`config.mk`:
```
export PLATFORM = ihp-sg13g2
export DESIGN_NAME = efx_ed_axi_achan_split_flat
export DESIGN_NICKNAME = d
export VERILOG_FILES = /design/src/rtl/efx_ed_axi_pkg.sv /design/src/rtl/efx_ed_axi_achan_split_if.sv /design/src/rtl/efx_ed_sat_cnt.sv /design/src/rtl/efx_ed_axi_achan_split.sv /design/src/flat_wrapper.sv
export SDC_FILE = /design/constraint.sdc
export NUM_CORES = 1
export LEC_CHECK = 0
export BUFFER_PORTS_ARGS = -buffer_cell sg13g2_buf_4
export CORE_ASPECT_RATIO = 1.4
export CORE_MARGIN = 20
export CORE_UTILIZATION = 49
export DETAILED_ROUTE_END_ITERATION = 8
export GPL_TIMING_DRIVEN = 0
export PLACE_DENSITY = 0.86
export SLEW_MARGIN = 20
export SYNTH_ARGS = -nofsm -noshare
export SYNTH_HDL_FRONTEND = slang
export SYNTH_SLANG_ARGS = --single-unit
```
`constraint.sdc`:
```
create_clock -name axi_clk -period 2.1 [get_ports axi_clk]
set_input_delay 0.42 -clock axi_clk [delete_from_list [all_inputs] [get_ports axi_clk]]
set_output_delay 0.42 -clock axi_clk [all_outputs]
set_load 0.03 [all_outputs]
```
`src/rtl/efx_ed_axi_pkg.sv`:
```
`default_nettype none
// ============================================================================
// Module      : efx_ed_axi_pkg
// Description : Shared types and constants for the HyperRAM AXI address-channel
//               splitter. Holds the per-command attribute struct and the AXI
//               response and command-type encodings.
// Revision    : 1.0 - initial release
// ============================================================================
package efx_ed_axi_pkg;

  localparam logic [1:0] AXI_RESP_OKAY = 2'b00;

  // Encoding of the generator's unified-channel s_atype field
  localparam logic ATYPE_WR = 1'b1;
  localparam logic ATYPE_RD = 1'b0;

  // Outstanding counters are 4 bits, enough for a limit of 1..15
  localparam int CNT_W = 4;

  // Width-independent command attributes. The parameterised id and address
  // are held alongside this struct in the splitter.
  typedef struct packed {
    logic [7:0] len;
    logic [2:0] size;
    logic [1:0] burst;
    logic [1:0] lock;
    logic       typ;
  } cmd_attr_t;

endpackage
`default_nettype wire

```
`src/rtl/efx_ed_axi_achan_split_if.sv`:
```
`default_nettype none
// ============================================================================
// Module      : efx_ed_axi_achan_split_if
// Description : Bus bundle around the address-channel splitter: the unified
//               command channel from the traffic generator, the AXI4 AW/AR
//               channels to the controller, the B channel the splitter
//               terminates, and the R handshake it only monitors.
// Modports    : slave  - the splitter itself
//               master - the surrounding environment (generator + controller)
// Revision    : 1.0 - initial release
// ============================================================================
interface efx_ed_axi_achan_split_if #(
  parameter int ADDR_W = 32,
  parameter int ID_W   = 8
) ();

  // Unified command channel
  logic [ID_W-1:0]   s_aid;
  logic [ADDR_W-1:0] s_aaddr;
  logic [7:0]        s_alen;
  logic [2:0]        s_asize;
  logic [1:0]        s_aburst;
  logic [1:0]        s_alock;
  logic              s_atype;
  logic              s_avalid;
  logic              s_aready;

  // AXI4 write address
  logic [ID_W-1:0]   m_awid;
  logic [ADDR_W-1:0] m_awaddr;
  logic [7:0]        m_awlen;
  logic [2:0]        m_awsize;
  logic [1:0]        m_awburst;
  logic [1:0]        m_awlock;
  logic              m_awvalid;
  logic              m_awready;

  // AXI4 read address
  logic [ID_W-1:0]   m_arid;
  logic [ADDR_W-1:0] m_araddr;
  logic [7:0]        m_arlen;
  logic [2:0]        m_arsize;
  logic [1:0]        m_arburst;
  logic [1:0]        m_arlock;
  logic              m_arvalid;
  logic              m_arready;

  // Write response (terminated here) and read-data monitor
  logic [ID_W-1:0]   m_bid;
  logic [1:0]        m_bresp;
  logic              m_bvalid;
  logic              m_bready;
  logic              m_rvalid;
  logic              m_rready;
  logic              m_rlast;

  modport slave (
    input  s_aid, s_aaddr, s_alen, s_asize, s_aburst, s_alock, s_atype, s_avalid,
    output s_aready,
    output m_awid, m_awaddr, m_awlen, m_awsize, m_awburst, m_awlock, m_awvalid,
    input  m_awready,
    output m_arid, m_araddr, m_arlen, m_arsize, m_arburst, m_arlock, m_arvalid,
    input  m_arready,
    input  m_bid, m_bresp, m_bvalid,
    output m_bready,
    input  m_rvalid, m_rready, m_rlast
  );

  modport master (
    output s_aid, s_aaddr, s_alen, s_asize, s_aburst, s_alock, s_atype, s_avalid,
    input  s_aready,
    input  m_awid, m_awaddr, m_awlen, m_awsize, m_awburst, m_awlock, m_awvalid,
    output m_awready,
    input  m_arid, m_araddr, m_arlen, m_arsize, m_arburst, m_arlock, m_arvalid,
    output m_arready,
    output m_bid, m_bresp, m_bvalid,
    input  m_bready,
    output m_rvalid, m_rready, m_rlast
  );

endinterface
`default_nettype wire

```
`src/rtl/efx_ed_sat_cnt.sv`:
```
`default_nettype none
// ============================================================================
// Module      : efx_ed_sat_cnt
// Description : Up/down counter saturating at 0 and MAX. Simultaneous inc and
//               dec hold the count. underflow pulses (combinationally) when a
//               lone dec arrives with the count already at 0.
// Ports       : clk, rst_n (async active-low), inc, dec, count, underflow
// Revision    : 1.0 - initial release
// ============================================================================
module efx_ed_sat_cnt #(
  parameter int WIDTH = 4,
  parameter int MAX   = 15
) (
  input  logic             clk,
  input  logic             rst_n,
  input  logic             inc,
  input  logic             dec,
  output logic [WIDTH-1:0] count,
  output logic             underflow
);

  localparam logic [WIDTH-1:0] c_max = WIDTH'(MAX);

  logic [WIDTH-1:0] r_count;

  always_ff @(posedge clk or negedge rst_n) begin
    if (!rst_n) begin
      r_count <= '0;
    end else begin
      case ({inc, dec})
        2'b10:   if (r_count != c_max) r_count <= r_count + 1'b1;
        2'b01:   if (r_count != '0)    r_count <= r_count - 1'b1;
        default: r_count <= r_count;
      endcase
    end
  end

  assign count     = r_count;
  assign underflow = dec & ~inc & (r_count == '0);

endmodule
`default_nettype wire

```
`src/rtl/efx_ed_axi_achan_split.sv`:
```
`default_nettype none
// ============================================================================
// Module      : efx_ed_axi_achan_split
// Description : Registers each unified-channel command in a one-entry holding
//               stage and steers it to AXI4 AW (write) or AR (read). Limits
//               outstanding writes/reads, optionally blocks reads while writes
//               are outstanding, and sinks the B channel for the generator.
// Ports       : axi_clk, rstn (async active-low)
//               bus            - command / AW / AR / B / R bundle (slave view)
//               wr_outstanding - AWs issued without a B
//               rd_outstanding - ARs issued without a final rlast
//               bresp_err      - sticky: a B with non-OKAY response was seen
//               b_underflow    - sticky: a B arrived with no write outstanding
// Revision    : 1.0 - initial release
// ============================================================================
module efx_ed_axi_achan_split
  import efx_ed_axi_pkg::*;
#(
  parameter int ADDR_W          = 32,
  parameter int ID_W            = 8,
  parameter int MAX_OUTSTANDING = 4,
  parameter int ORDER_RAW       = 1
) (
  input  logic                  axi_clk,
  input  logic                  rstn,
  efx_ed_axi_achan_split_if.slave bus,
  output logic [CNT_W-1:0]      wr_outstanding,
  output logic [CNT_W-1:0]      rd_outstanding,
  output logic                  bresp_err,
  output logic                  b_underflow
);

  localparam logic [CNT_W-1:0] c_max       = CNT_W'(MAX_OUTSTANDING);
  localparam logic             c_order_raw = (ORDER_RAW != 0);

  // Holding stage
  logic              r_full;
  logic [ID_W-1:0]   r_id;
  logic [ADDR_W-1:0] r_addr;
  cmd_attr_t         r_attr;

  // Goes high on the first clock after reset release; drives m_bready and
  // keeps s_aready low while in reset.
  logic r_active;

  logic r_bresp_err;
  logic r_b_underflow;

  logic w_aw_valid;
  logic w_ar_valid;
  logic w_aw_fire;
  logic w_ar_fire;
  logic w_issue_fire;
  logic w_s_aready;
  logic w_load;
  logic w_b_take;
  logic w_r_done;
  logic w_wr_uflow;

  // Issue decode. Counters only fall while an entry is held, so once a valid
  // is raised it cannot be withdrawn before its ready.
  assign w_aw_valid = r_full & (r_attr.typ == ATYPE_WR) & (wr_outstanding < c_max);
  assign w_ar_valid = r_full & (r_attr.typ == ATYPE_RD) & (rd_outstanding < c_max)
                    & ~(c_order_raw & (wr_outstanding != '0));

  assign w_aw_fire    = w_aw_valid & bus.m_awready;
  assign w_ar_fire    = w_ar_valid & bus.m_arready;
  assign w_issue_fire = w_aw_fire | w_ar_fire;

  // Ready depends only on registered state and downstream ready, so there is
  // no path from s_avalid to any m_* output.
  assign w_s_aready = r_active & (~r_full | w_issue_fire);
  assign w_load     = bus.s_avalid & w_s_aready;

  assign w_b_take = bus.m_bvalid & r_active;
  assign w_r_done = bus.m_rvalid & bus.m_rready & bus.m_rlast;

  always_ff @(posedge axi_clk or negedge rstn) begin
    if (!rstn) begin
      r_active <= 1'b0;
      r_full   <= 1'b0;
      r_id     <= '0;
      r_addr   <= '0;
      r_attr   <= '0;
    end else begin
      r_active <= 1'b1;
      if (w_load) begin
        r_full       <= 1'b1;
        r_id         <= bus.s_aid;
        r_addr       <= bus.s_aaddr;
        r_attr.len   <= bus.s_alen;
        r_attr.size  <= bus.s_asize;
        r_attr.burst <= bus.s_aburst;
        r_attr.lock  <= bus.s_alock;
        r_attr.typ   <= bus.s_atype;
      end else if (w_issue_fire) begin
        r_full <= 1'b0;
      end
    end
  end

  always_ff @(posedge axi_clk or negedge rstn) begin
    if (!rstn) begin
      r_bresp_err   <= 1'b0;
      r_b_underflow <= 1'b0;
    end else begin
      if (w_b_take && (bus.m_bresp != AXI_RESP_OKAY)) r_bresp_err <= 1'b1;
      if (w_wr_uflow) r_b_underflow <= 1'b1;
    end
  end

  efx_ed_sat_cnt #(.WIDTH(CNT_W), .MAX(MAX_OUTSTANDING)) u_wr_cnt (
    .clk       (axi_clk),
    .rst_n     (rstn),
    .inc       (w_aw_fire),
    .dec       (w_b_take),
    .count     (wr_outstanding),
    .underflow (w_wr_uflow)
  );

  // A stray final beat at count 0 is silently absorbed.
  efx_ed_sat_cnt #(.WIDTH(CNT_W), .MAX(MAX_OUTSTANDING)) u_rd_cnt (
    .clk       (axi_clk),
    .rst_n     (rstn),
    .inc       (w_ar_fire),
    .dec       (w_r_done),
    .count     (rd_outstanding),
    .underflow ()
  );

  assign bus.s_aready  = w_s_aready;
  assign bus.m_bready  = r_active;

  assign bus.m_awid    = r_id;
  assign bus.m_awaddr  = r_addr;
  assign bus.m_awlen   = r_attr.len;
  assign bus.m_awsize  = r_attr.size;
  assign bus.m_awburst = r_attr.burst;
  assign bus.m_awlock  = r_attr.lock;
  assign bus.m_awvalid = w_aw_valid;

  assign bus.m_arid    = r_id;
  assign bus.m_araddr  = r_addr;
  assign bus.m_arlen   = r_attr.len;
  assign bus.m_arsize  = r_attr.size;
  assign bus.m_arburst = r_attr.burst;
  assign bus.m_arlock  = r_attr.lock;
  assign bus.m_arvalid = w_ar_valid;

  assign bresp_err   = r_bresp_err;
  assign b_underflow = r_b_underflow;

endmodule
`default_nettype wire

```
`src/flat_wrapper.sv`:
```
// flat-port wrapper written by rule: the top's interface ports become plain ports
module efx_ed_axi_achan_split_flat import efx_ed_axi_pkg::*;
#(
  parameter int ADDR_W          = 32,
  parameter int ID_W            = 8,
  parameter int MAX_OUTSTANDING = 4,
  parameter int ORDER_RAW       = 1
)
  (axi_clk, rstn, wr_outstanding, rd_outstanding, bresp_err, b_underflow, bus_s_aid, bus_s_aaddr, bus_s_alen, bus_s_asize, bus_s_aburst, bus_s_alock, bus_s_atype, bus_s_avalid, bus_s_aready, bus_m_awid, bus_m_awaddr, bus_m_awlen, bus_m_awsize, bus_m_awburst, bus_m_awlock, bus_m_awvalid, bus_m_awready, bus_m_arid, bus_m_araddr, bus_m_arlen, bus_m_arsize, bus_m_arburst, bus_m_arlock, bus_m_arvalid, bus_m_arready, bus_m_bid, bus_m_bresp, bus_m_bvalid, bus_m_bready, bus_m_rvalid, bus_m_rready, bus_m_rlast);
  efx_ed_axi_achan_split_if #(.ADDR_W(ADDR_W), .ID_W(ID_W)) bus_i ();
  input  logic axi_clk;
  input  logic rstn;
  output logic [CNT_W-1:0] wr_outstanding;
  output logic [CNT_W-1:0] rd_outstanding;
  output logic bresp_err;
  output logic b_underflow;
  input wire logic [$bits(bus_i.s_aid)-1:0] bus_s_aid;
  input wire logic [$bits(bus_i.s_aaddr)-1:0] bus_s_aaddr;
  input wire logic [$bits(bus_i.s_alen)-1:0] bus_s_alen;
  input wire logic [$bits(bus_i.s_asize)-1:0] bus_s_asize;
  input wire logic [$bits(bus_i.s_aburst)-1:0] bus_s_aburst;
  input wire logic [$bits(bus_i.s_alock)-1:0] bus_s_alock;
  input wire logic [$bits(bus_i.s_atype)-1:0] bus_s_atype;
  input wire logic [$bits(bus_i.s_avalid)-1:0] bus_s_avalid;
  output wire logic [$bits(bus_i.s_aready)-1:0] bus_s_aready;
  output wire logic [$bits(bus_i.m_awid)-1:0] bus_m_awid;
  output wire logic [$bits(bus_i.m_awaddr)-1:0] bus_m_awaddr;
  output wire logic [$bits(bus_i.m_awlen)-1:0] bus_m_awlen;
  output wire logic [$bits(bus_i.m_awsize)-1:0] bus_m_awsize;
  output wire logic [$bits(bus_i.m_awburst)-1:0] bus_m_awburst;
  output wire logic [$bits(bus_i.m_awlock)-1:0] bus_m_awlock;
  output wire logic [$bits(bus_i.m_awvalid)-1:0] bus_m_awvalid;
  input wire logic [$bits(bus_i.m_awready)-1:0] bus_m_awready;
  output wire logic [$bits(bus_i.m_arid)-1:0] bus_m_arid;
  output wire logic [$bits(bus_i.m_araddr)-1:0] bus_m_araddr;
  output wire logic [$bits(bus_i.m_arlen)-1:0] bus_m_arlen;
  output wire logic [$bits(bus_i.m_arsize)-1:0] bus_m_arsize;
  output wire logic [$bits(bus_i.m_arburst)-1:0] bus_m_arburst;
  output wire logic [$bits(bus_i.m_arlock)-1:0] bus_m_arlock;
  output wire logic [$bits(bus_i.m_arvalid)-1:0] bus_m_arvalid;
  input wire logic [$bits(bus_i.m_arready)-1:0] bus_m_arready;
  input wire logic [$bits(bus_i.m_bid)-1:0] bus_m_bid;
  input wire logic [$bits(bus_i.m_bresp)-1:0] bus_m_bresp;
  input wire logic [$bits(bus_i.m_bvalid)-1:0] bus_m_bvalid;
  output wire logic [$bits(bus_i.m_bready)-1:0] bus_m_bready;
  input wire logic [$bits(bus_i.m_rvalid)-1:0] bus_m_rvalid;
  input wire logic [$bits(bus_i.m_rready)-1:0] bus_m_rready;
  input wire logic [$bits(bus_i.m_rlast)-1:0] bus_m_rlast;
  assign bus_i.s_aid = bus_s_aid;
  assign bus_i.s_aaddr = bus_s_aaddr;
  assign bus_i.s_alen = bus_s_alen;
  assign bus_i.s_asize = bus_s_asize;
  assign bus_i.s_aburst = bus_s_aburst;
  assign bus_i.s_alock = bus_s_alock;
  assign bus_i.s_atype = bus_s_atype;
  assign bus_i.s_avalid = bus_s_avalid;
  assign bus_s_aready = bus_i.s_aready;
  assign bus_m_awid = bus_i.m_awid;
  assign bus_m_awaddr = bus_i.m_awaddr;
  assign bus_m_awlen = bus_i.m_awlen;
  assign bus_m_awsize = bus_i.m_awsize;
  assign bus_m_awburst = bus_i.m_awburst;
  assign bus_m_awlock = bus_i.m_awlock;
  assign bus_m_awvalid = bus_i.m_awvalid;
  assign bus_i.m_awready = bus_m_awready;
  assign bus_m_arid = bus_i.m_arid;
  assign bus_m_araddr = bus_i.m_araddr;
  assign bus_m_arlen = bus_i.m_arlen;
  assign bus_m_arsize = bus_i.m_arsize;
  assign bus_m_arburst = bus_i.m_arburst;
  assign bus_m_arlock = bus_i.m_arlock;
  assign bus_m_arvalid = bus_i.m_arvalid;
  assign bus_i.m_arready = bus_m_arready;
  assign bus_i.m_bid = bus_m_bid;
  assign bus_i.m_bresp = bus_m_bresp;
  assign bus_i.m_bvalid = bus_m_bvalid;
  assign bus_m_bready = bus_i.m_bready;
  assign bus_i.m_rvalid = bus_m_rvalid;
  assign bus_i.m_rready = bus_m_rready;
  assign bus_i.m_rlast = bus_m_rlast;
  efx_ed_axi_achan_split #(.ADDR_W(ADDR_W), .ID_W(ID_W), .MAX_OUTSTANDING(MAX_OUTSTANDING), .ORDER_RAW(ORDER_RAW)) u_core (.axi_clk(axi_clk), .rstn(rstn), .bus(bus_i), .wr_outstanding(wr_outstanding), .rd_outstanding(rd_outstanding), .bresp_err(bresp_err), .b_underflow(b_underflow));
endmodule
```
==> results of run 1 <==
[cell families after synthesis]
| logic type | count (synthesis) | synth area share [%] |
|---|---|---|
| flip-flops | 68 | 58.19 |
| AO/OA/AOI/OAI | 20 | 3.295 |
| multiplexers | 56 | 17.75 |
| other | 1 | 0.1268 |
| XOR/XNOR | 1 | 0.2536 |
| buffers and inverters | 85 | 13.66 |
| AND/OR/NAND/NOR | 42 | 6.720 |
[sequential cells by signal, summed over array words and instances (netlist names)]
register and flops:
u_core.b_underflow 1, u_core.bresp_err 1, u_core.bus.m_araddr 32, u_core.bus.m_arburst 2, u_core.bus.m_arid 8, u_core.bus.m_arlen 8, u_core.bus.m_arlock 2, u_core.bus.m_arsize 3
u_core.bus.m_bready 1, u_core.r_attr 1, u_core.r_full 1, u_core.u_rd_cnt.count 4, u_core.u_wr_cnt.count 4
[layout make-up]
| type | instances | area share, % |
|---|---|---|
| flip-flops and latches | 68 | 36.73 |
| repair buffers | 208 | 31.85 |
| multi-input cells | 119 | 17.68 |
| plain buffers | 80 | 8.322 |
| clock buffers | 17 | 4.321 |
| clock inverters | 12 | 0.7201 |
| inverters | 5 | 0.3001 |
| tie cells | 1 | 0.08002 |
[path summary, 6_finish.rpt]
path	from	endpoint	slack [ps]
max in group asynchronous	rstn	u_core.bus.m_arlen[5]	1040
hold / removal	bus_s_aid[0]	u_core.bus.m_arid[0]	280
setup / recovery	u_core.u_wr_cnt.count[0]	u_core.bus.m_araddr[19]	300
setup reg to reg	u_core.u_wr_cnt.count[0]	u_core.bus.m_araddr[19]	300
min in group asynchronous	rstn	u_core.bus.m_araddr[0]	500
hold reg to reg	u_core.b_underflow	u_core.b_underflow	290
[metal layers]
layer	track usage, %	part of all wire (%)	vias up
Metal2	27.94	61	1118
Metal3	11.62	36	58
Metal1	-	-	1368
Metal5	0	0	-
Metal4	0.3197	3.0	0
[Yosys cell counts (all sizes together)]
library cell,count
or2,2
and2,2
o21ai,12
mux2,56
nand4,1
xnor2,1
nor3,6
nor4,2
dfrbpq,68
nor2b,3
a21o,1
buf,80
nand3b,1
and3,1
nand2,6
nor2,8
a22oi,2
a21oi,5
nand2b,5
nand3,5
inv,5
tiehi,1
[critical path, cell delays in order, from the launching register on]
cell and delay [ps]:
dfrbpq_1 250, nor4_2 270, nand3_1 150, nand2b_2 60, nand3_1 90, buf_4 100, buf_16 80, buf_1 200
buf_16 130, buf_1 170, mux2_1 180
[per-stage QoR]
| step | hold WS (ps) | utilization [%] |
|---|---|---|
| after floorplan | 305.0 | - |
| after global placement | 274.5 | 74.96 |
| after detailed placement | 281.7 | 76.11 |
| after CTS | 264.4 | 80.15 |
| after global routing | 247.2 | 80.15 |
| final | 279.5 | 80.15 |
[power by group]
group          switching (mW)  internal (mW)  total [mW]
logic                    1.73           1.70        3.43
registers               0.351           2.59        2.94
clock network           0.365          0.590       0.956
==> results.toml, run 1 <==
[status]
outcome = "complete, but fails checks"
violations = "max-fanout violations"

[clock_tree]
cts_sinks = 68
clock-root-buffer = "buf_4"
cts-resized-gates = 0
cts.reportedPaths.clkPinSlew_ps = 30
cts_tree = "done"
clk_latency_ps = 330
cts_buffer_depth = 2
cts_max_level = 4
post-cts-setup-buffers = 0
cts_inserted_buffers = 17
hold_buffers = 0

[place]
dp.cells = 481
post-dp-hpwl_um = 12490
dpl_worst_slack_ps = 183.4
routabilityCongestion = 0.5840
portBuffers = 190
place_area_sq_um = 8613

[cells_and_area]
nets = 575
drive_above_1_share_pct = 42.35
layout_commonest_cell = "buf_4"
fin_area_sq_um = 9070
diodes = 0
regArea_sq_um = 3331
layout.cells.non_filler = 510
syn_to_final_growth_pct = 58.45
fill_cells = 421
final_cell_mix = "buf_4 (194), buf_1 (91), dfrbpq_1 (68)"
multi_input_area_sq_um = 1604

[timing]
fmax_ghz = 0.5549
worst_clock_skew_ps = 2.423
fin_ws_ps = 297.9
finalSetupTns_ps = 0
finalCritPeriodShare_pct = 85.81
rsz0062_at_grt = "no"
tightest_slew_ps = 263.1
finalHoldViolations = 0
final-max-slew-violation-count = 0
slew_headroom_pct = 89.51
drv_fanout = 1
setup_violations = 0
period_minus_slack_ps = 1802

[setup_path]
end_kind = "flop"
start_kind = "flop"
rr_worst_depth = 10
arrival_ps = 2010
required_ps = 2310
cp_max_fo = 8
crit_type = "flop to flop"

[yosys]
synth.yosys.seq_area_share_pct = 58.19
avgSynthCellArea_sq_um = 20.97
ys_ff_latch = 68
synth_cell_type_count = 26
synth_area_leaders = "dfrbpq_1 (58%), mux2_1 (18%), buf_1 (9.3%), buf_16 (3.2%), o21ai_1 (1.9%)"
synth_cells = 273
yosysTopAreaCell = "dfrbpq_1"
synth_top_area_share_pct = 58.19
synth_nets = 348
synth_warnings = 1
synth_area_sq_um = 5724

[floorplan]
dieArea_sq_um = 22050
die_w_um = 131.4
taps = 0
initial_core_util_pct = 50.59
fp.dieH_um = 167.9
core_area_sq_um = 11320
io_pins = 199
core.rowCount = 33

[drt]
routed_wl_um = 14550
wl_metal2_um = 8888
ant_nets = 0
dr_wl_metal3_um = 5225
wl_metal4_um = 438
vias = 2544
via_per_inst = 4.988
wl_per_cell_um = 28.54
firstDrtPassIters = 4
initialDrtViolationCount = 118
remaining_drc_errors = 0

[hold_path]
min_path_cells = 2
hold_class = "input pin to flop"

[grt]
overflow = 0
grt_first_pass_wirelength_um = 21790
antenna_found_initial = 0
grt_pass1_vias = 2713
grt_max_degree = 17
track_usage_pct = 9.415

[power]
finalPower_mw = 7.319
p_leak_nw = 241.3
vdd_ir_drop_max_uv = 6627
powerDensity_nw_per_um2 = 807.0

[flow_run]
maxCapViolations = 0
No activity file was read; power rests on OpenSTA's default activity.
==> run 2: changes to the inputs <==
Settings changed: ABC_AREA set to 1, CORE_ASPECT_RATIO 1.4 to unset, CORE_UTILIZATION 49 to 50, PLACE_DENSITY 0.86 to 0.87.
==> run 2 against run 1 <==
Effect of this change:
- the flow still finishes with violations (max-fanout violations)
- clock power rose by 0.5%
- flip-flop and latch count is the same
- critical path depth up 3
- first-iteration DRC count up 25%
- clock skew increased by 0.57 ps
- fmax is 4.3% lower
- non-clock buffer count rose by 8
- critical path type unchanged
==> results.toml, run 2 <==
[timing]
tightest_slew_ps = 239.7
setup_violations = 0
worst_clock_skew_ps = 2.996
finalHoldViolations = 0
slew_headroom_pct = 90.44
finalCritPeriodShare_pct = 89.69
final-max-slew-violation-count = 0
rsz0062_at_grt = "no"
fin_ws_ps = 216.6
fmax_ghz = 0.5309
period_minus_slack_ps = 1883
finalSetupTns_ps = 0
drv_fanout = 1

[yosys]
synth_warnings = 1
synth_top_area_share_pct = 56.51
ys_ff_latch = 68
yosysMostFrequentCell = "nand2_1"
synth_cells = 385
synth_nets = 460
yosysTopAreaCell = "dfrbpq_1"
synth.mux.area_fraction_pct = 0
synth_comb_area_leader = "buffers and inverters"
synth_xor_area_share_pct = 1.724
avgSynthCellArea_sq_um = 15.31
synth_area_leaders = "dfrbpq_1 (57%), nand2_1 (9.0%), o21ai_1 (8.9%), buf_1 (8.6%), inv_1 (6.2%)"
synth.yosys.seq_area_share_pct = 56.51
synth_cell_type_count = 25
synth_area_sq_um = 5895
synth_common_cells = "nand2_1 (73), buf_1 (70), dfrbpq_1 (68)"
synth_compound_area_share_pct = 9.911
yosys.area_share.simple_pct = 12.50
yosys_most_used_dff = "dfrbpq_1"

[grt]
overflow = 0
grt_first_pass_wirelength_um = 23390
grt_pass1_vias = 3070
grt_max_degree = 17
track_usage_pct = 9.766
antenna_found_initial = 0

[place]
dpl_worst_slack_ps = 113.1
routabilityCongestion = 0.5922
portBuffers = 190
post-dp-hpwl_um = 13300

[floorplan]
initial_core_util_pct = 51.57
io_pins = 199
core_area_sq_um = 11430
taps = 0
core.rowCount = 28
die_w_um = 148.6
dieArea_sq_um = 22080
fp.dieH_um = 148.6

[flow_run]
maxCapViolations = 0

[power]
clockPowerShare_pct = 13.5
finalPower_mw = 7.104
powerDensity_nw_per_um2 = 765.6
combPwrFrac_pct = 46.2
p_int_mw = 4.633
p_leak_nw = 225.1
vdd_ir_drop_max_uv = 4947
switchingPower_mw = 2.470
p_seq_share_pct = 40.3
netSwitchingFraction_pct = 34.78

[clock_tree]
cts_buffer_depth = 2
cts-resized-gates = 0
cts_sinks = 68
cts.reportedPaths.clkPinSlew_ps = 30
cts_max_level = 4
post-cts-setup-buffers = 0
cts_tree = "done"
hold_buffers = 0
clk_latency_ps = 320
clock-root-buffer = "buf_4"
cts_inserted_buffers = 17

[setup_path]
cp_max_fo = 8
crit_type = "flop to flop"
required_ps = 2290
start_kind = "flop"
end_kind = "flop"
arrival_ps = 2070
rr_worst_depth = 13

[drt]
wl_per_cell_um = 25.11
routed_wl_um = 15740
ant_nets = 0
remaining_drc_errors = 0
firstDrtPassIters = 4
vias = 3060
via_per_inst = 4.880
initialDrtViolationCount = 147

[cells_and_area]
syn_to_final_growth_pct = 57.40
drive_above_1_share_pct = 35.73
layout_commonest_cell = "buf_4"
final_cell_mix = "buf_4 (192), buf_1 (92), inv_1 (79)"
fill_cells = 472
largest_reg_flops = 32
diodes = 0
final_core_util_pct = 81.17
nets = 692

[hold_path]
hold_class = "input pin to flop"
min_path_cells = 3

[status]
outcome = "complete, but fails checks"
violations = "max-fanout violations"
[run 2: cell types whose count changed after synthesis, moves of 6 or more]
cell and delta:
o21ai_1 +46, mux2_1 -56, nand2_1 +67, buf_8 +7, xnor2_1 +6, inv_1 +62
[run 2: critical path, stage by stage (launching register included)]
cell,delay [ps]
dfrbpq_1,220
nor2_2,80
nand2_2,70
nor2b_2,90
nand3_1,210
nand3_1,130
and2_1,130
nand2_1,70
buf_4,110
buf_16,80
buf_2,160
buf_8,120
buf_1,150
o21ai_1,130
[run 2: layer usage]
metal	global-route usage [%]	up-vias	wire, um
Metal2	26.94	1355	8934
Metal5	0	-	0
Metal1	-	1635	-
Metal4	0.08511	0	466
Metal3	13.73	70	6342
[run 2: worst paths after layout]
check                                         startpoint                  endpoint  slack, ps
worst min register to register        u_core.b_underflow        u_core.b_underflow        290
worst max register to register  u_core.u_wr_cnt.count[2]   u_core.bus.m_araddr[13]        220
max in group asynchronous                           rstn     u_core.bus.m_arlen[7]        960
worst min-delay path                     bus_s_aaddr[10]   u_core.bus.m_araddr[10]        260
worst max-delay path            u_core.u_wr_cnt.count[2]   u_core.bus.m_araddr[13]        220
min in group asynchronous                           rstn  u_core.u_rd_cnt.count[2]        420
[run 2: logic make-up (layout without fill, tap and decap cells)]
family / after synthesis / in the layout
buffers and inverters: 150 / 392
and+or+nand+nor: 95 / 95
DFF: 68 / 68
AOI/OAI and AO/OA: 64 / 64
xor gates and xnor gates: 7 / 7
other: 1 / 1
[run 2: final cells by class]
type	instances	area (sq um)	share of cell area (%)
clock inverter	12	65.32	0.7040
sequential	68	3331	35.90
clock buffer	17	391.9	4.224
buffer	83	769.3	8.291
multi-input combinational	166	1422	15.33
timing repair buffer	213	2927	31.54
tie	1	7.258	0.07822
inverter	67	364.7	3.930
[run 2: power by group through the flow]
stage          clock (mW)  sequential, mW  combinational [mW]
2_1_floorplan           0            3.18                1.34
3_3_place_gp            0            2.85                3.20
3_5_place_dp            0            2.88                3.31
4_1_cts             0.970            2.87                3.32
5_1_grt              1.02            2.92                3.48
6_report            0.961            2.86                3.28
[run 2: stage by stage]
stage                     cells  hold slack [ps]  cell area, sq um
after floorplan             385            272.3              5895
after global placement      575            276.1              8653
after detailed placement    598            285.0              8820
after CTS                   627            252.7              9277
after global routing        627            244.7              9279
final                       627            264.1              9279
==> run 3: changes to the inputs <==
Settings changed: REMOVE_ABC_BUFFERS set to 1.
==> run 3 against run 2 <==
Effect of this change:
- the flow still finishes with violations (max-fanout violations)
- cell count down 12%
- critical endpoint is now u_core.bus.m_araddr[30]
- die area unchanged
- sequential power is 1% higher
- setup slack better by 97 ps
- combinational power is 11% lower
- clock power shrank 0.9%
- largest power group unchanged
- non-clock buffer count fell by 76
==> results.toml, run 3 (synthesized netlist as in run 2, its figures left out) <==
[status]
outcome = "complete, but fails checks"
violations = "max-fanout violations"

[power]
powerDensity_nw_per_um2 = 789.7
vdd_ir_drop_max_uv = 8413
netSwitchingFraction_pct = 34.88
switchingPower_mw = 2.358
p_leak_nw = 261.4
clockPowerShare_pct = 14.1
p_seq_share_pct = 42.9
combPwrFrac_pct = 43.0
p_int_mw = 4.401

[drt]
vias = 2749
initialDrtViolationCount = 163
via_per_inst = 4.989
ant_nets = 0
routed_wl_um = 14350
remaining_drc_errors = 0
wl_per_cell_um = 26.03
firstDrtPassIters = 4

[setup_path]
path_common_cell = "buf_1"
crit_slowest_cell = "dfrbpq_1"
worstPathCellList = "nor2_2 -> nand2_2 -> nor2b_2 -> nand3_1 -> nand3_1 -> and2_1 -> nand2_1 -> buf_1 -> buf_1 -> buf_1 -> buf_1 -> nand2_1 -> o21ai_1"
end_kind = "flop"
critPathLaunch = "u_core.u_wr_cnt.count[2]"
slowest_delay_ps = 220
required_ps = 2310
cp_max_fo = 8
start_kind = "flop"
rr_worst_depth = 13
arrival_ps = 1990
cp-endpoint = "u_core.bus.m_araddr[30]"
r2r-start = "u_core.u_wr_cnt.count[2]"
crit_type = "flop to flop"
rrSetupSlack_ps = 310
r2r_end = "u_core.bus.m_araddr[30]"

[floorplan]
core.rowCount = 28
io_pins = 199
core_area_sq_um = 11430
taps = 0
dieArea_sq_um = 22080
fp.dieH_um = 148.6
initial_core_util_pct = 51.57
die_w_um = 148.6

[cells_and_area]
syn_to_final_growth_pct = 45.18
nets = 616
diodes = 0
largest_reg_flops = 32
drive_above_1_share_pct = 38.11
fin_area_sq_um = 8559
layout_commonest_cell = "buf_4"
final_cell_mix = "buf_4 (191), inv_1 (79), nand2_1 (73)"

[grt]
track_usage_pct = 8.961
antenna_found_initial = 0
grt_first_pass_wirelength_um = 21390
grt_max_degree = 17
grt_pass1_vias = 2856
overflow = 0

[clock_tree]
cts_max_level = 4
post-cts-setup-buffers = 0
cts.reportedPaths.clkPinSlew_ps = 30
cts-resized-gates = 0
cts_sinks = 68
clock-root-buffer = "buf_4"
hold_buffers = 0
cts_inserted_buffers = 17
clk_latency_ps = 330
cts_tree = "done"
cts_buffer_depth = 2

[hold_path]
hold_class = "input pin to flop"
min_path_cells = 3

[place]
dpl_worst_slack_ps = 276.3
routabilityCongestion = 0.5994
portBuffers = 190
place_area_sq_um = 8101
post-dp-hpwl_um = 12240

[timing]
slew_headroom_pct = 89.95
finalCritPeriodShare_pct = 85.08
fin_ws_ps = 313.3
final-max-slew-violation-count = 0
worst_clock_skew_ps = 2.772
rsz0062_at_grt = "no"
setup_violations = 0
finalHoldViolations = 0
tightest_slew_ps = 252.0
fmax_ghz = 0.5597
period_minus_slack_ps = 1787
drv_fanout = 1

[flow_run]
maxCapViolations = 0
[run 3: power groups by stage]
stage / Sequential [mW] / Combinational [mW] / Clock [mW]
2_1_floorplan: 3.78 / 0.467 / 0
3_3_place_gp: 2.89 / 2.87 / 0
3_5_place_dp: 2.92 / 2.93 / 0
4_1_cts: 2.91 / 2.94 / 0.970
5_1_grt: 2.96 / 3.07 / 1.02
6_report: 2.90 / 2.91 / 0.952
[run 3: worst min path at each step]
stage / startpoint / to / slack (ps)
2_1_floorplan: u_core.r_attr[0] / u_core.r_attr[0] / 280
3_3_place_gp: u_core.b_underflow / u_core.b_underflow / 280
3_5_place_dp: u_core.bresp_err / u_core.bresp_err / 280
4_1_cts: bus_s_alock[1] / u_core.bus.m_arlock[1] / 260
5_1_grt: bus_s_aid[7] / u_core.bus.m_arid[7] / 250
6_report: bus_s_alock[1] / u_core.bus.m_arlock[1] / 260
[run 3: area by class of cell]
| class | count | area, sq um |
|---|---|---|
| Clock buffer | 17 | 391.9 |
| Clock inverter | 12 | 65.32 |
| Fill cell | 509 | 2872 |
| Inverter | 67 | 364.7 |
| Multi-Input combinational cell | 166 | 1422 |
| Sequential cell | 68 | 3331 |
| Tie cell | 1 | 7.258 |
| Timing Repair Buffer | 220 | 2976 |
[run 3: worst max-delay path, delay by kind of cell (launching register included)]
kind,cells,cell delay [ps]
AOI/OAI and AO/OA,1,60
DFF,1,220
buffers and inverters,4,620
and+or+nand+nor,8,780
[run 3: through the flow]
step	total power, mW	hold WS [ps]	cells	setup TNS (ps)	utilization [%]
final	6.759	264.1	551	0	74.87
after global routing	7.046	246.7	551	0	74.87
after CTS	6.818	255.2	551	0	74.87
after detailed placement	5.852	279.1	522	0	70.87
after global placement	5.762	278.2	492	-71610	68.97
after floorplan	4.246	279.0	302	-53190	-
[run 3: routing by layer]
layer | wire length, um | GRT usage [%] | vias to the layer above | part of all wire (%)
Metal1 | - | - | 1485 | -
Metal2 | 8510 | 25.11 | 1234 | 59
Metal3 | 5678 | 12.28 | 28 | 40
Metal4 | 149 | 0.1064 | 2 | 1.0
Metal5 | 6 | 0 | - | 0.042
